===== config.mk =====
export PLATFORM = ihp-sg13g2
export DESIGN_NAME = mips_multicycle_controller_flat
export DESIGN_NICKNAME = d
export VERILOG_FILES = /design/src/rtl/mips_multicycle_controller_if.sv /design/src/rtl/mips_multicycle_controller.sv /design/src/flat_wrapper.sv
export SDC_FILE = /design/constraint.sdc
export NUM_CORES = 1
export LEC_CHECK = 0
export ABC_CLOCK_PERIOD_IN_PS = 2100
export BUFFER_PORTS_ARGS = -buffer_cell sg13g2_buf_4
export CAP_MARGIN = 15
export CORE_ASPECT_RATIO = 0.7
export CORE_MARGIN = 20
export CORE_UTILIZATION = 25
export CTS_CLUSTER_DIAMETER = 60
export CTS_CLUSTER_SIZE = 8
export DETAILED_ROUTE_END_ITERATION = 8
export PLACE_DENSITY = 0.44
export SLEW_MARGIN = 20
export SYNTH_ARGS = -nofsm -noshare
export SYNTH_HDL_FRONTEND = slang
export SYNTH_SLANG_ARGS = --single-unit

===== constraint.sdc =====
create_clock -name clk -period 2.1 [get_ports clk]
set_input_delay 0.315 -clock clk [delete_from_list [all_inputs] [get_ports clk]]
set_output_delay 0.315 -clock clk [all_outputs]
set_load 0.02 [all_outputs]

===== src/rtl/mips_multicycle_controller_if.sv =====
// Control bundle between the multicycle MIPS controller and its datapath/memory.
// The controller takes the master view; the datapath side takes the slave view.
interface mips_multicycle_controller_if #(
  parameter int INSTR_WIDTH    = 32,
  parameter int ALU_CTRL_WIDTH = 3
);
  logic [INSTR_WIDTH-1:0]    instr;
  logic                      zero;
  logic                      mem_ready;
  logic                      mem_req;
  logic                      memwrite;
  logic                      iord;
  logic                      irwrite;
  logic                      pcen;
  logic [1:0]                pcsrc;
  logic                      alusrca;
  logic [1:0]                alusrcb;
  logic                      zeroext;
  logic                      regwrite;
  logic                      regdst;
  logic                      memtoreg;
  logic [ALU_CTRL_WIDTH-1:0] alucontrol;
  logic                      illegal;
  logic                      mem_err;

  modport master (
    input  instr, zero, mem_ready,
    output mem_req, memwrite, iord, irwrite, pcen, pcsrc, alusrca, alusrcb,
           zeroext, regwrite, regdst, memtoreg, alucontrol, illegal, mem_err
  );

  modport slave (
    output instr, zero, mem_ready,
    input  mem_req, memwrite, iord, irwrite, pcen, pcsrc, alusrca, alusrcb,
           zeroext, regwrite, regdst, memtoreg, alucontrol, illegal, mem_err
  );
endinterface


===== src/rtl/mips_multicycle_controller.sv =====
// Multicycle MIPS control FSM: sequences fetch/decode/execute/memory/write-back
// against a variable-latency memory, with illegal-opcode and memory-timeout pulses.
module mips_multicycle_controller #(
  parameter int INSTR_WIDTH    = 32,
  parameter int ALU_CTRL_WIDTH = 3,
  parameter int EN_EXT         = 1,
  parameter int MEM_TIMEOUT    = 16
) (
  input  logic clk,
  input  logic rst,
  mips_multicycle_controller_if.master bus
);

  typedef enum logic [3:0] {
    S_FETCH, S_DECODE, S_MEMADR, S_MEMRD, S_MEMWB, S_MEMWR, S_EXEC,
    S_ALUWB, S_BRANCH, S_IEXEC, S_IWB, S_JUMP, S_ILLEGAL
  } state_t;

  localparam logic [5:0] OP_RTYPE = 6'b000000, OP_LW   = 6'b100011, OP_SW   = 6'b101011,
                         OP_BEQ   = 6'b000100, OP_BNE  = 6'b000101, OP_ADDI = 6'b001000,
                         OP_ANDI  = 6'b001100, OP_ORI  = 6'b001101, OP_SLTI = 6'b001010,
                         OP_J     = 6'b000010;
  localparam logic [5:0] F_NOP = 6'b000000, F_ADD = 6'b100000, F_SUB = 6'b100010,
                         F_AND = 6'b100100, F_OR  = 6'b100101, F_SLT = 6'b101010;
  localparam bit EXT = (EN_EXT != 0);
  localparam int CNT_W = (MEM_TIMEOUT > 2) ? $clog2(MEM_TIMEOUT) : 1;
  localparam logic [CNT_W-1:0] CNT_LAST = CNT_W'((MEM_TIMEOUT > 0) ? MEM_TIMEOUT - 1 : 0);

  function automatic logic [2:0] r_alu(input logic [5:0] f);
    case (f)
      F_SUB:   r_alu = 3'b110;
      F_AND:   r_alu = 3'b000;
      F_OR:    r_alu = 3'b001;
      F_SLT:   r_alu = 3'b111;
      default: r_alu = 3'b010;
    endcase
  endfunction

  function automatic logic [2:0] i_alu(input logic [5:0] o);
    case (o)
      OP_ANDI: i_alu = 3'b000;
      OP_ORI:  i_alu = 3'b001;
      OP_SLTI: i_alu = 3'b111;
      default: i_alu = 3'b010;
    endcase
  endfunction

  state_t           state, state_n;
  logic [CNT_W-1:0] wait_cnt;
  logic             err_q;
  logic             mem_state, tmo;

  logic [5:0] op, funct;
  logic       unused_instr;
  assign op           = bus.instr[INSTR_WIDTH-1 -: 6];
  assign funct        = bus.instr[5:0];
  assign unused_instr = ^bus.instr[INSTR_WIDTH-7:6];

  logic is_r, is_lw, is_sw, is_beq, is_bne, is_addi, is_andi, is_ori, is_slti, is_j;
  always_comb begin
    is_r    = (op == OP_RTYPE) && (funct inside {F_NOP, F_ADD, F_SUB, F_AND, F_OR, F_SLT});
    is_lw   = (op == OP_LW);
    is_sw   = (op == OP_SW);
    is_beq  = (op == OP_BEQ);
    is_bne  = EXT && (op == OP_BNE);
    is_addi = (op == OP_ADDI);
    is_andi = EXT && (op == OP_ANDI);
    is_ori  = EXT && (op == OP_ORI);
    is_slti = EXT && (op == OP_SLTI);
    is_j    = (op == OP_J);
  end

  logic       mem_req, memwrite, iord, irwrite, pcen, alusrca, zeroext;
  logic       regwrite, regdst, memtoreg, illegal;
  logic [1:0] pcsrc, alusrcb;
  logic [2:0] alu3;

  always_comb begin
    state_n  = state;
    mem_req  = 1'b0; memwrite = 1'b0; iord    = 1'b0; irwrite  = 1'b0;
    pcen     = 1'b0; pcsrc    = 2'b00; alusrca = 1'b0; alusrcb  = 2'b00;
    zeroext  = 1'b0; regwrite = 1'b0; regdst  = 1'b0; memtoreg = 1'b0;
    alu3     = 3'b010; illegal = 1'b0;
    mem_state = (state == S_FETCH) || (state == S_MEMRD) || (state == S_MEMWR);
    tmo = (MEM_TIMEOUT > 0) && mem_state && !bus.mem_ready && (wait_cnt == CNT_LAST);

    case (state)
      S_FETCH: begin
        mem_req = 1'b1;
        alusrcb = 2'b01;
        irwrite = bus.mem_ready;
        pcen    = bus.mem_ready;
        if (bus.mem_ready) state_n = S_DECODE;
      end
      S_DECODE: begin
        alusrcb = 2'b11;
        if (is_r)                                     state_n = S_EXEC;
        else if (is_lw || is_sw)                      state_n = S_MEMADR;
        else if (is_beq || is_bne)                    state_n = S_BRANCH;
        else if (is_addi || is_andi || is_ori || is_slti) state_n = S_IEXEC;
        else if (is_j)                                state_n = S_JUMP;
        else                                          state_n = S_ILLEGAL;
      end
      S_MEMADR: begin
        alusrca = 1'b1;
        alusrcb = 2'b10;
        state_n = is_lw ? S_MEMRD : S_MEMWR;
      end
      S_MEMRD: begin
        mem_req = 1'b1;
        iord    = 1'b1;
        if (bus.mem_ready) state_n = S_MEMWB;
      end
      S_MEMWB: begin
        regwrite = 1'b1;
        memtoreg = 1'b1;
        state_n  = S_FETCH;
      end
      S_MEMWR: begin
        mem_req  = 1'b1;
        memwrite = 1'b1;
        iord     = 1'b1;
        if (bus.mem_ready) state_n = S_FETCH;
      end
      S_EXEC: begin
        alusrca = 1'b1;
        alu3    = r_alu(funct);
        state_n = S_ALUWB;
      end
      S_ALUWB: begin
        regwrite = 1'b1;
        regdst   = 1'b1;
        state_n  = S_FETCH;
      end
      S_BRANCH: begin
        alusrca = 1'b1;
        alu3    = 3'b110;
        pcsrc   = 2'b01;
        pcen    = is_bne ? ~bus.zero : bus.zero;
        state_n = S_FETCH;
      end
      // Immediate op and extension mode are held through write-back.
      S_IEXEC: begin
        alusrca = 1'b1;
        alusrcb = 2'b10;
        zeroext = is_andi || is_ori;
        alu3    = i_alu(op);
        state_n = S_IWB;
      end
      S_IWB: begin
        regwrite = 1'b1;
        zeroext  = is_andi || is_ori;
        alu3     = i_alu(op);
        state_n  = S_FETCH;
      end
      S_JUMP: begin
        pcsrc   = 2'b10;
        pcen    = 1'b1;
        state_n = S_FETCH;
      end
      S_ILLEGAL: begin
        illegal = 1'b1;
        state_n = S_FETCH;
      end
      default: state_n = S_FETCH;
    endcase

    if (tmo) state_n = S_FETCH;
  end

  // Counter restarts on every state change and on a timeout retry of FETCH.
  always_ff @(posedge clk) begin
    if (rst) begin
      state    <= S_FETCH;
      wait_cnt <= '0;
      err_q    <= 1'b0;
    end else begin
      state <= state_n;
      err_q <= tmo;
      if (tmo || (state_n != state))      wait_cnt <= '0;
      else if (mem_state && !bus.mem_ready) wait_cnt <= wait_cnt + CNT_W'(1);
    end
  end

  logic live;
  assign live = ~rst;

  assign bus.mem_req    = mem_req  & live;
  assign bus.memwrite   = memwrite & live;
  assign bus.iord       = iord     & live;
  assign bus.irwrite    = irwrite  & live;
  assign bus.pcen       = pcen     & live;
  assign bus.pcsrc      = live ? pcsrc   : 2'b00;
  assign bus.alusrca    = alusrca  & live;
  assign bus.alusrcb    = live ? alusrcb : 2'b00;
  assign bus.zeroext    = zeroext  & live;
  assign bus.regwrite   = regwrite & live;
  assign bus.regdst     = regdst   & live;
  assign bus.memtoreg   = memtoreg & live;
  assign bus.alucontrol = live ? ALU_CTRL_WIDTH'(alu3) : '0;
  assign bus.illegal    = illegal  & live;
  assign bus.mem_err    = err_q    & live;

endmodule

===== src/flat_wrapper.sv =====
// flat-port wrapper written by rule: the top's interface ports become plain ports
module mips_multicycle_controller_flat 
#(
  parameter int INSTR_WIDTH    = 32,
  parameter int ALU_CTRL_WIDTH = 3,
  parameter int EN_EXT         = 1,
  parameter int MEM_TIMEOUT    = 16
)
  (clk, rst, bus_instr, bus_zero, bus_mem_ready, bus_mem_req, bus_memwrite, bus_iord, bus_irwrite, bus_pcen, bus_pcsrc, bus_alusrca, bus_alusrcb, bus_zeroext, bus_regwrite, bus_regdst, bus_memtoreg, bus_alucontrol, bus_illegal, bus_mem_err);
  mips_multicycle_controller_if #(.INSTR_WIDTH(INSTR_WIDTH), .ALU_CTRL_WIDTH(ALU_CTRL_WIDTH)) bus_i ();
  input  logic clk;
  input  logic rst;
  input wire logic [$bits(bus_i.instr)-1:0] bus_instr;
  input wire logic [$bits(bus_i.zero)-1:0] bus_zero;
  input wire logic [$bits(bus_i.mem_ready)-1:0] bus_mem_ready;
  output wire logic [$bits(bus_i.mem_req)-1:0] bus_mem_req;
  output wire logic [$bits(bus_i.memwrite)-1:0] bus_memwrite;
  output wire logic [$bits(bus_i.iord)-1:0] bus_iord;
  output wire logic [$bits(bus_i.irwrite)-1:0] bus_irwrite;
  output wire logic [$bits(bus_i.pcen)-1:0] bus_pcen;
  output wire logic [$bits(bus_i.pcsrc)-1:0] bus_pcsrc;
  output wire logic [$bits(bus_i.alusrca)-1:0] bus_alusrca;
  output wire logic [$bits(bus_i.alusrcb)-1:0] bus_alusrcb;
  output wire logic [$bits(bus_i.zeroext)-1:0] bus_zeroext;
  output wire logic [$bits(bus_i.regwrite)-1:0] bus_regwrite;
  output wire logic [$bits(bus_i.regdst)-1:0] bus_regdst;
  output wire logic [$bits(bus_i.memtoreg)-1:0] bus_memtoreg;
  output wire logic [$bits(bus_i.alucontrol)-1:0] bus_alucontrol;
  output wire logic [$bits(bus_i.illegal)-1:0] bus_illegal;
  output wire logic [$bits(bus_i.mem_err)-1:0] bus_mem_err;
  assign bus_i.instr = bus_instr;
  assign bus_i.zero = bus_zero;
  assign bus_i.mem_ready = bus_mem_ready;
  assign bus_mem_req = bus_i.mem_req;
  assign bus_memwrite = bus_i.memwrite;
  assign bus_iord = bus_i.iord;
  assign bus_irwrite = bus_i.irwrite;
  assign bus_pcen = bus_i.pcen;
  assign bus_pcsrc = bus_i.pcsrc;
  assign bus_alusrca = bus_i.alusrca;
  assign bus_alusrcb = bus_i.alusrcb;
  assign bus_zeroext = bus_i.zeroext;
  assign bus_regwrite = bus_i.regwrite;
  assign bus_regdst = bus_i.regdst;
  assign bus_memtoreg = bus_i.memtoreg;
  assign bus_alucontrol = bus_i.alucontrol;
  assign bus_illegal = bus_i.illegal;
  assign bus_mem_err = bus_i.mem_err;
  mips_multicycle_controller #(.INSTR_WIDTH(INSTR_WIDTH), .ALU_CTRL_WIDTH(ALU_CTRL_WIDTH), .EN_EXT(EN_EXT), .MEM_TIMEOUT(MEM_TIMEOUT)) u_core (.clk(clk), .rst(rst), .bus(bus_i));
endmodule

; ---- Word level (Yosys, flattened, before mapping)
; Index checks and enable logic that the tools add are counted.
; Widths: inputs -> output; s select.
[classes]
n_reduce_logical = 24
addsub = 1
n_eq_ne = 28
bitwise = 14
muxes = 31
[op_table]
columns = operator, n
row1 = $eq 6x6->1 const B, 7
row2 = $mux 4, 8
row3 = $pmux 4 s7, 1
row4 = $eq 4x4->1 const B, 6
row5 = $eq 6x4->1 const B, 4
row6 = $pmux 3 s3, 2
row7 = $eq 4x3->1 const B, 4
row8 = $and 1x1->1, 12
row9 = $eq 6x3->1 const B, 2
row10 = $logic_not 6->1, 2
row11 = $pmux 3 s4, 1
row12 = $mux 1, 11
row13 = $logic_or 1x1->1, 9
row14 = $mux 3, 3
row15 = $eq 4x2->1 const B, 2
row16 = $reduce_or 2->1, 4
row17 = $eq 6x2->1 const B, 1
row18 = $pmux 2 s3, 1
row19 = $reduce_bool 6->1, 1
row20 = $reduce_or 3->1, 2
row21 = $add 4x1->4 const B, 1
row22 = $eq 4x1->1 const B, 1
row23 = $logic_not 4->1, 1
row24 = $mux 2, 2
row25 = 7 further kinds, 10
[totals]
input_bits = 36
wordCells = 101
register_bits = 9
out_inout_bits = 19

; ---- Depth between registers and ports, before layout
; Gate-level depths: netlist of run 1.
[logic_depth]
depth_word = 13
ltp_mapped = 6
mapped_depth_nobuf = 5

; ---- Worst setup path after synthesis of run 1
; OpenSTA, ideal clock, no wires.
[synth_timing]
kind = register -> output
start = register u_core.state[3]
end = output port bus_pcen
path_stages_with_launch = 6
setup_slack_ns = 0.767
t_arrival_ns = 1.018
path_buffers = 1
required_ns = 1.785
cell_sequence = dfrbpq_1 > buf_1 > nand2b_1 > nor4_1 > nand2_1 > o21ai_1
[synth_between]
elab_chain_len = 3
elab_cells_between_ends = 5
classes_between = eq/ne: 2 / mux: 1 / bitwise: 1 / reduce/logical: 1
[synth_lines]
columns = item, line
row1 = from (decl), mips_multicycle_controller.sv:48  ; state_t state, state_n;
row2 = from (signal assigned), mips_multicycle_controller.sv:178  ; state <= state_n;
row3 = $eq 4x4->1 or $logic_not 4->1 (tied branches), mips_multicycle_controller.sv:87  ; case (state)
row4 = $pmux 1 s3 *, mips_multicycle_controller.sv:87
row5 = $and 1x1->1 *, mips_multicycle_controller.sv:192  ; assign bus.pcen = pcen & live;
row6 = to (decl), flat_wrapper.sv:20  ; output wire logic [$bits(bus_i.pcen)-1:0] bus_pcen;
; Mark *: on every way between the ends. The rest lies on a longest branch, timed or not.

; ---- Worst setup path after layout of run 1
[layout_timing]
start = register u_core.state[0]
end = output port bus_alucontrol[1]
[layout_between]
elab_chain_len = 4
elab_cells_between_ends = 7
classes_between = eq/ne: 4 / mux: 2 / reduce/logical: 1
[layout_lines]
columns = item, line
row1 = $eq 4x4->1, mips_multicycle_controller.sv:87
row2 = $reduce_or 2->1 (no line), -
row3 = $pmux 3 s3 *, mips_multicycle_controller.sv:87
row4 = $mux 3 *, mips_multicycle_controller.sv:200  ; assign bus.alucontrol = live ? ALU_CTRL_WIDTH'(alu3) : '0;
row5 = to (decl), flat_wrapper.sv:28  ; output wire logic [$bits(bus_i.alucontrol)-1:0] bus_alucontrol;
; Marked as above.

==> results.md, run 1 <==
- Outcome: completed
- Die footprint: 0.0157 sq mm
- F_max: 0.597 GHz
- Overall Power: 0.000507 W
- Multi-input gate area: 0.00125 sq mm
- Max-cap viol count: 0
- Metal4 Use GR: 0%
- Core area: 0.00686 sq mm
- Sequential element share of the synthesized area: 24.5%
- Top cells by area, synth: dfrbpq_1 (25%), nor2_1 (9.7%), a21oi_1 (6.6%)
- Peak VDD IR: 2.37 mV
- Synth cell count leaders: nor2_1 (24), a21oi_1 (13), nand2_1 (10)
- GRT Resource Usage Total: 4.41%
- Post-cts gate resize count: 0
- DP HPWL: 4240 um
- Root buffer cell: buf_4
- Area fraction of the dominant cell type after synthesis: 24.5%
- CTS tree: built
- Relative slew margins: 88.8%
- Clock Path Buffers: 2
- Synth Area per Inst: 11.8 sq um
- Post-Syn Area: 0.00180 sq mm
- Count of warnings emitted by yosys: 1
- Number of H-tree levels: 1
- I/O pin cnt: 55
- Vias in the first global route: 1231
- Setup violations, final: 0
- Grt Metal2 use: 9.91%
- Clock sinks: 9
- Total Wirelength: 4860 um
- Buffers added on ports: 34
- Worst hold path type: reg2reg
- Crit path kind: reg2out
- Grt ovf: 0
- Share of layout cells above drive strength 1: 20.2%
- Filler Cell Count: 480
- Final worst slack: 0.425 ns
- Most common cell in the netlist: nor2_1
- Critical-path maximum fanout: 7
- Final-report hold violation count: 0
- Critical Path Source Type: flip-flop
- Setup Total Neg Slack: 0 ns
- Post-Synthesis Cells: 152
- Main synth FF type: dfrbpq_1
- CP Data Arrival Time: 1.36 ns
- Via Count: 1140
- #FFs+latches synth: 9
- Hold_buf cts: 0
- Largest net degree at the start of global routing: 9
- Register area: 441 sq um
- Leakage: 287 nW
- Worst-Skew Late Latency: 0.17 ns
- Max-fanout violation count: 0
- Setup Buffers After CTS: 0
- Unrepaired setup endpoints after global routing: false
- CTS Buf Count: 3
- Global-route wire length before repair: 7780 um
- Crit path capture type: primary output
- Clock slew at reported path FFs: 0.04 ns
- Row count: 18
- Die Y: 111 um
- Layout area overhead: 32.4%
- GR Metal3 Demand/Resource: 7.93%
- DR pass1 iterations: 4
- DRC Markers: 0
- Power Density: 213 mW/mm^2
- Data required time of the worst path: 1.78 ns
- Initial DRC count: 33
- Global-route layer with the greatest usage: Metal2
- Initial antenna violation count: 0
- Fin. max-slew vios: 0
- # diodes: 0
- Tapcells: 0
- Nets: 235
- Starting Density: 26.2%
- Count of distinct cell types in the synthesized netlist: 30
- Crit path time final: 1.67 ns
- Area leader, netlist: dfrbpq_1
- Clock Skews: 0.00200 ns
- WL per Instance: 24.5 um
- Via density: 5.76
- Antenna viol nets, final: 0
- Gpl congestion: 0.531
- Setup WS pre-CTS: 0.590 ns
- Final cycle utilization of the critical path: 79.8%
- Die X-Extent: 141 um
- Final Util: 34.7%
- Worst Tran Pin Value: 0.280 ns
[cell usage in the layout (no fill, tap or decap), types with 7 or more instances in the layout]
cell,count
dfrbpq_1,9
o21ai_1,8
a21oi_1,13
nor2_1,24
nand2_1,10
and2_1,7
tiehi,9
nor3_1,7
nand2b_1,7
buf_1,7
nor2b_1,9
buf_4,37
[cell type report]
| class | instances | area share, % |
|---|---|---|
| sequential | 9 | 18.5 |
| tie | 9 | 2.74 |
| multi-input combinational | 130 | 52.7 |
| clock buffer | 3 | 1.83 |
| inverter | 5 | 1.14 |
| timing repair buffer | 41 | 22.9 |
| clock inverter | 1 | 0.229 |
[per-stage QoR]
stage / hold WS [ns] / instances / instance area (sq um)
floorplan: 0.280 / 160 / 1860
global placement: 0.297 / 194 / 2330
detailed placement: 0.303 / 194 / 2330
CTS: 0.318 / 198 / 2380
global route: 0.326 / 198 / 2380
finish: 0.312 / 198 / 2380
[flip-flops by register name, summed over array words and instances (netlist names)]
signal	flops
u_core.state	4
u_core.err_q	1
u_core.wait_cnt	4
[layer usage]
layer / wire (um) / part of all wire, % / up-vias
Metal1: - / - / 618
Metal2: 2260 / 46 / 506
Metal3: 2520 / 52 / 16
Metal4: 84 / 1.7 / 0
Metal5: 0 / 0 / -
[worst paths after layout]
check,from,slack (ns),end,depth (start not counted)
hold reg to reg,u_core.wait_cnt[3],0.31,u_core.err_q,1
hold / removal,u_core.wait_cnt[3],0.31,u_core.err_q,1
setup / recovery,u_core.state[0],0.43,bus_alucontrol[1],7
setup reg to reg,u_core.state[0],0.65,u_core.wait_cnt[0],6
[worst max-delay path, stage by stage, from the launching register on]
cell and delay (ns):
dfrbpq_1 0.26, buf_1 0.19, xor2_1 0.19, and4_1 0.21, nand3b_1 0.13, o21ai_1 0.07, nor2_1 0.05, buf_4 0.09
[where the power goes]
part | total (W) | internal (W) | switching, W
clock | 0.0000933 | 0.0000538 | 0.0000392
sequential | 0.000251 | 0.000243 | 0.00000792
combinational | 0.000162 | 0.0000720 | 0.0000903
[cell families (layout without fill, tap and decap cells)]
group / Yosys count / count (layout) / share of synthesized area, %
AO/OA/AOI/OAI: 30 / 30 / 16.8
buffers and inverters: 12 / 50 / 5.35
AND/OR/NAND/NOR: 91 / 91 / 45.1
other: 1 / 9 / 0.404
multiplexers: 2 / 2 / 2.12
flip-flops: 9 / 9 / 24.5
XOR/XNOR: 7 / 7 / 5.65
No activity file was read; power rests on OpenSTA's default activity.
==> run 2: changes to the inputs <==
ABC_CLOCK_PERIOD_IN_PS = 1400   (was 2100)
PLACE_DENSITY = 0.45   (was 0.44)
clock period = 1.4 ns   (was 2.1 ns; I/O delays follow)
==> run 2 against run 1 <==
  * Sequential power rose by 51%
  * Register-to-register slack got worse by 0.41 ns
  * Die area did not move
  * Largest cell class unchanged
  * Critical path type unchanged
==> results.md, run 2 (synthesis gave the netlist of run 1 again) <==
- Max-cap viol count: 0
- Multi-input gate area: 0.00127 sq mm
- # diodes: 0
- Data required time of the worst path: 1.19 ns
- I/O pin cnt: 55
- Clock Power Share: 17.8%
- Number of H-tree levels: 1
- Clock Skews: 0.000529 ns
- Final Util: 36.4%
- Total Wirelength: 4820 um
- DR pass1 iterations: 4
- Power Density: 310 mW/mm^2
- Antenna viol nets, final: 0
- Worst Setup SP: u_core.state[0]
- Hold_buf cts: 0
- Crit path buffers/inverters: 1
- DP HPWL: 4100 um
- Nets: 247
- CTS tree: built
- Grt ovf: 0
- Setup violations, final: 0
- R2r worst-path depth: 6
- CP delay by family, top: simple AND/OR/NAND/NOR gates
- Share of layout cells above drive strength 1: 23.3%
- CTS Buf Count: 3
- Critical Path Source Type: flip-flop
- F_max: 0.748 GHz
- Cell total after placement: 202
- Crit path kind: reg2out
- Flop-to-flop setup slack: 0.24 ns
- Fin. max-slew vios: 0
- GRT Resource Usage Total: 4.23%
- Layout Cells excl Fill: 210
- Die footprint: 0.0157 sq mm
- Relative slew margins: 91.8%
- Final-report hold violation count: 0
- Leakage: 285 nW
- DRC Markers: 0
- Crit path max-delay cell type: dfrbpq_2
- Via Count: 1179
- Crit path time final: 1.34 ns
- Clock slew at reported path FFs: 0.04 ns
- CP Depth: 6
- Largest regs: u_core.state: 4 flops, u_core.wait_cnt: 4 flops, u_core.err_q: 1 flops
- Setup WS pre-CTS: 0.137 ns
- Worst hold path type: in2reg
- Initial antenna violation count: 0
- Final worst slack: 0.0630 ns
- Sequential share of power: 49.1%
- Die X-Extent: 141 um
- Worst-Skew Late Latency: 0.16 ns
- Outcome: completed
- Vias in the first global route: 1173
- Switching pwr: 0.000208 W
- Hold Crit Depth: 4
- Global-route wire length before repair: 7520 um
- Final cycle utilization of the critical path: 95.5%
- Clock Path Buffers: 2
- Internal power: 0.000566 W
- Layout area overhead: 39.0%
- CP peak stage delay: 0.23 ns
- Peak VDD IR: 3.77 mV
- Tapcells: 0
- Reg-to-reg endpoint: u_core.wait_cnt[0]
- Via density: 5.61
- Die Y: 111 um
- Critical-path maximum fanout: 4
- Commonest non-fill, non-tap cells in the layout: buf_4 (37), nor2_1 (24), buf_1 (16), a21oi_1 (12), nand2_1 (10)
- Critical path endpoint: bus_alucontrol[1]
- Largest net degree at the start of global routing: 9
- Crit path capture type: primary output
- Root buffer cell: buf_4
- Buffers added on ports: 34
- Max-fanout violation count: 0
- RR Startpoint: u_core.state[2]
- Register area: 446 sq um
- Row count: 18
- Clock sinks: 9
- Filler Cell Count: 465
- WL per Instance: 22.9 um
- Worst-path cell chain: xor2_1, and4_1, nand3b_1, o21ai_1, nor2_1, buf_4
- Worst Tran Pin Value: 0.205 ns
- Logic pwr share: 33.1%
- Initial DRC count: 67
- Commonest non-fill, non-tap cell in the layout: buf_4
- CP Data Arrival Time: 1.13 ns
- Starting Density: 26.2%
- Core area: 0.00686 sq mm
- Sw frac: 26.9%
- Gpl congestion: 0.523
run 2: timing repair:
| item | in CTS | in global routing |
|---|---|---|
| setup buffers | 0 | 4 |
| hold endpoints to repair | 0 | 0 |
| endpoints found under the setup margin | 1 | 7 |
| pin swaps | 0 | 4 |
| resized for setup | 1 | 7 |
run 2: power groups by stage:
| stage | Combinational [W] | Sequential [W] | Clock (W) |
|---|---|---|---|
| 3_5_place_dp | 0.000250 | 0.000381 | 0 |
| 6_report | 0.000256 | 0.000380 | 0.000138 |
| 2_1_floorplan | 0.000149 | 0.000374 | 0 |
| 4_1_cts | 0.000252 | 0.000377 | 0.000140 |
| 3_3_place_gp | 0.000253 | 0.000382 | 0 |
| 5_1_grt | 0.000283 | 0.000381 | 0.000153 |
run 2: routing by layer:
metal	track usage (%)	up-vias	routed length (um)
Metal3	6.61	27	2100
Metal2	10.8	508	2610
Metal4	0	0	107
Metal5	0	-	0
Metal1	-	644	-
run 2: layout make-up:
class / instances / share of cell area, %
Inverter: 5 / 1.09
Multi-Input combinational cell: 130 / 51.0
Sequential cell: 9 / 17.9
Clock inverter: 1 / 0.218
Tie cell: 9 / 2.61
Timing Repair Buffer: 53 / 25.5
Clock buffer: 3 / 1.74
run 2: worst min-delay path, cell delays in order:
cell and delay, ns:
buf_4 0.08, nor2_1 0.04, o21ai_1 0.04, a21oi_1 0.06
run 2: stage by stage:
| step | hold WS [ns] | total power [W] | setup TNS [ns] | cell area (sq um) |
|---|---|---|---|---|
| finish | 0.289 | 0.000774 | 0 | 2500 |
| global route | 0.300 | 0.000817 | -0.0353 | 2500 |
| CTS | 0.291 | 0.000769 | 0 | 2450 |
| detailed placement | 0.307 | 0.000631 | 0 | 2390 |
| global placement | 0.296 | 0.000635 | 0 | 2390 |
| floorplan | 0.280 | 0.000523 | 0 | 1860 |
run 2: worst min path at each step:
stage,start,end,slack (ns)
after CTS,bus_instr[29],u_core.state[1],0.29
final,bus_instr[29],u_core.state[1],0.29
after global placement,u_core.wait_cnt[3],u_core.err_q,0.30
after detailed placement,u_core.wait_cnt[3],u_core.err_q,0.31
after floorplan,u_core.wait_cnt[3],u_core.err_q,0.28
after global routing,bus_instr[29],u_core.state[1],0.30
==> run 3: changes to the inputs <==
==> constraint.sdc (replaced) <==
create_clock -name clk -period 1.4 [get_ports clk]
set_input_delay 0.14 -clock clk [delete_from_list [all_inputs] [get_ports clk]]
set_output_delay 0.14 -clock clk [all_outputs]
set_load 0.02 [all_outputs]
==> run 3 against run 2 <==
  * Power down 0.14%
  * Setup slack better by 0.037 ns
  * Flip-flop and latch count unchanged
  * Critical path depth up 1
  * Cell area down 1.5%
==> results.md, run 3 (synthesis gave the netlist of run 1 again) <==
- Unrepaired setup endpoints after global routing: false
- Clock sinks: 9
- Via density: 5.83
- Vias in the first global route: 1277
- # diodes: 0
- Crit path capture type: primary output
- Reg-to-reg endpoint: u_core.state[2]
- Grt ovf: 0
- Crit path buffers/inverters: 2
- DRC Markers: 0
- Share of layout cells above drive strength 1: 23.4%
- Peak VDD IR: 3.09 mV
- Critical-path maximum fanout: 5
- WL Metal3: 2330 um
- Number of H-tree levels: 1
- Initial DRC count: 24
- F_max: 0.769 GHz
- Nets: 242
- CP delay by family, top: simple AND/OR/NAND/NOR gates
- Row count: 18
- Initial antenna violation count: 0
- Leakage: 282 nW
- Min-delay src: bus_instr[29]
- Total Wirelength: 4860 um
- Setup violations, final: 0
- Power Density: 314 mW/mm^2
- Worst-Skew Late Latency: 0.16 ns
- Relative slew margins: 91.7%
- Clock slew at reported path FFs: 0.04 ns
- Max-cap viol count: 0
- Data required time of the worst path: 1.26 ns
- Routed length on Metal2: 2470 um
- Fin. max-slew vios: 0
- Overall Power: 0.000773 W
- Buffers added on ports: 34
- Filler Cell Count: 483
- Crit path time final: 1.30 ns
- Die Y: 111 um
- R2r worst-path depth: 7
- CTS Buf Count: 3
- Core area: 0.00686 sq mm
- Critical Path Source Type: flip-flop
- Crit path kind: reg2out
- Max-fanout violation count: 0
- Worst Tran Pin Value: 0.208 ns
- GRT Resource Usage Total: 4.48%
- Final-report hold violation count: 0
- Worst-path cell chain: xor2_1, buf_1, and4_1, nand3b_1, o21ai_1, nor2_1, buf_4
- RR Startpoint: u_core.state[2]
- Final Util: 35.9%
- Largest regs: u_core.state: 4 flops, u_core.wait_cnt: 4 flops, u_core.err_q: 1 flops
- Multi-input gate area: 0.00127 sq mm
- Die footprint: 0.0157 sq mm
- Hold path endpoint: u_core.state[1]
- Final cycle utilization of the critical path: 92.9%
- Hold_ws: 0.219 ns
- DR pass1 iterations: 5
- Register area: 445 sq um
- Layout Cells excl Fill: 205
- Outcome: completed
- Commonest non-fill, non-tap cells in the layout: buf_4 (37), nor2_1 (23), a21oi_1 (13), buf_1 (11), nand2_1 (10)
- Antenna viol nets, final: 0
- Global-route wire length before repair: 8110 um
- Clock Skews: 0.00295 ns
- Starting Density: 26.2%
- Tapcells: 0
- CP Data Arrival Time: 1.16 ns
- Hold Crit Depth: 4
- Die X-Extent: 141 um
- DP HPWL: 4210 um
- CP peak stage delay: 0.23 ns
- Worst hold path type: in2reg
- Crit path max-delay cell type: dfrbpq_2
- WL per Instance: 23.7 um
- CTS tree: built
- Root buffer cell: buf_4
- Cell total after placement: 201
- I/O pin cnt: 55
- Metal4 routed WL: 61 um
- Layout area overhead: 36.8%
- Flop-to-flop setup slack: 0.25 ns
- Via Count: 1195
- Commonest non-fill, non-tap cell in the layout: buf_4
- Gpl congestion: 0.525
- Largest net degree at the start of global routing: 9
- Setup Total Neg Slack: 0 ns
- Clock Path Buffers: 2
==> run 3: area by class of cell <==
type	count	share of cell area [%]
flip-flops and latches	9	18.1
repair buffers	48	24.4
clock inverters	1	0.221
multi-input cells	130	51.8
tie cells	9	2.65
clock buffers	3	1.77
inverters	5	1.11
==> run 3: report_power, final <==
| group | internal [W] | total [W] | switching, W |
|---|---|---|---|
| registers | 0.000366 | 0.000378 | 0.0000122 |
| clock network | 0.0000806 | 0.000137 | 0.0000566 |
| logic | 0.000117 | 0.000257 | 0.000140 |
| total | 0.000564 | 0.000773 | 0.000209 |
==> run 3: worst max-delay path by stage <==
| stage | start | to | slack (ns) | depth (start not counted) |
|---|---|---|---|---|
| 5_1_grt | u_core.state[2] | bus_regwrite | 0.002 | 7 |
| 4_1_cts | u_core.state[1] | bus_pcen | 0.007 | 6 |
| 2_1_floorplan | u_core.state[3] | bus_pcen | 0.24 | 5 |
| 3_5_place_dp | u_core.state[3] | bus_pcen | 0.20 | 6 |
| 6_report | u_core.state[0] | bus_alucontrol[1] | 0.1 | 7 |
| 3_3_place_gp | u_core.state[1] | bus_pcen | 0.18 | 6 |
==> run 3: metrics by stage <==
stage | setup slack, ns | cell area (sq um)
final | 0.0997 | 2460
after global routing | 0.00190 | 2460
after CTS | 0.00723 | 2430
after detailed placement | 0.205 | 2380
after global placement | 0.180 | 2380
after floorplan | 0.242 | 1860
==> run 3: repair_timing <==
action,4_1_cts,5_1_grt
setup endpoints to repair,0,9
setup buffers,0,0
gates resized for setup,0,8
hold buffers,0,0
==> run 3: routing by layer <==
layer,up-vias,GRT usage [%],part of all wire (%)
Metal5,-,0,0
Metal4,0,0,1.3
Metal3,22,7.41,48
Metal2,541,10.9,51
Metal1,632,-,-
==> run 3: worst register-to-register path, stage by stage, from the launching register on <==
cell and delay [ns]:
dfrbpq_1 0.23, buf_2 0.15, buf_1 0.15, nor2b_1 0.13, mux2_1 0.11, a22oi_1 0.07, or2_1 0.13, a21oi_1 0.07
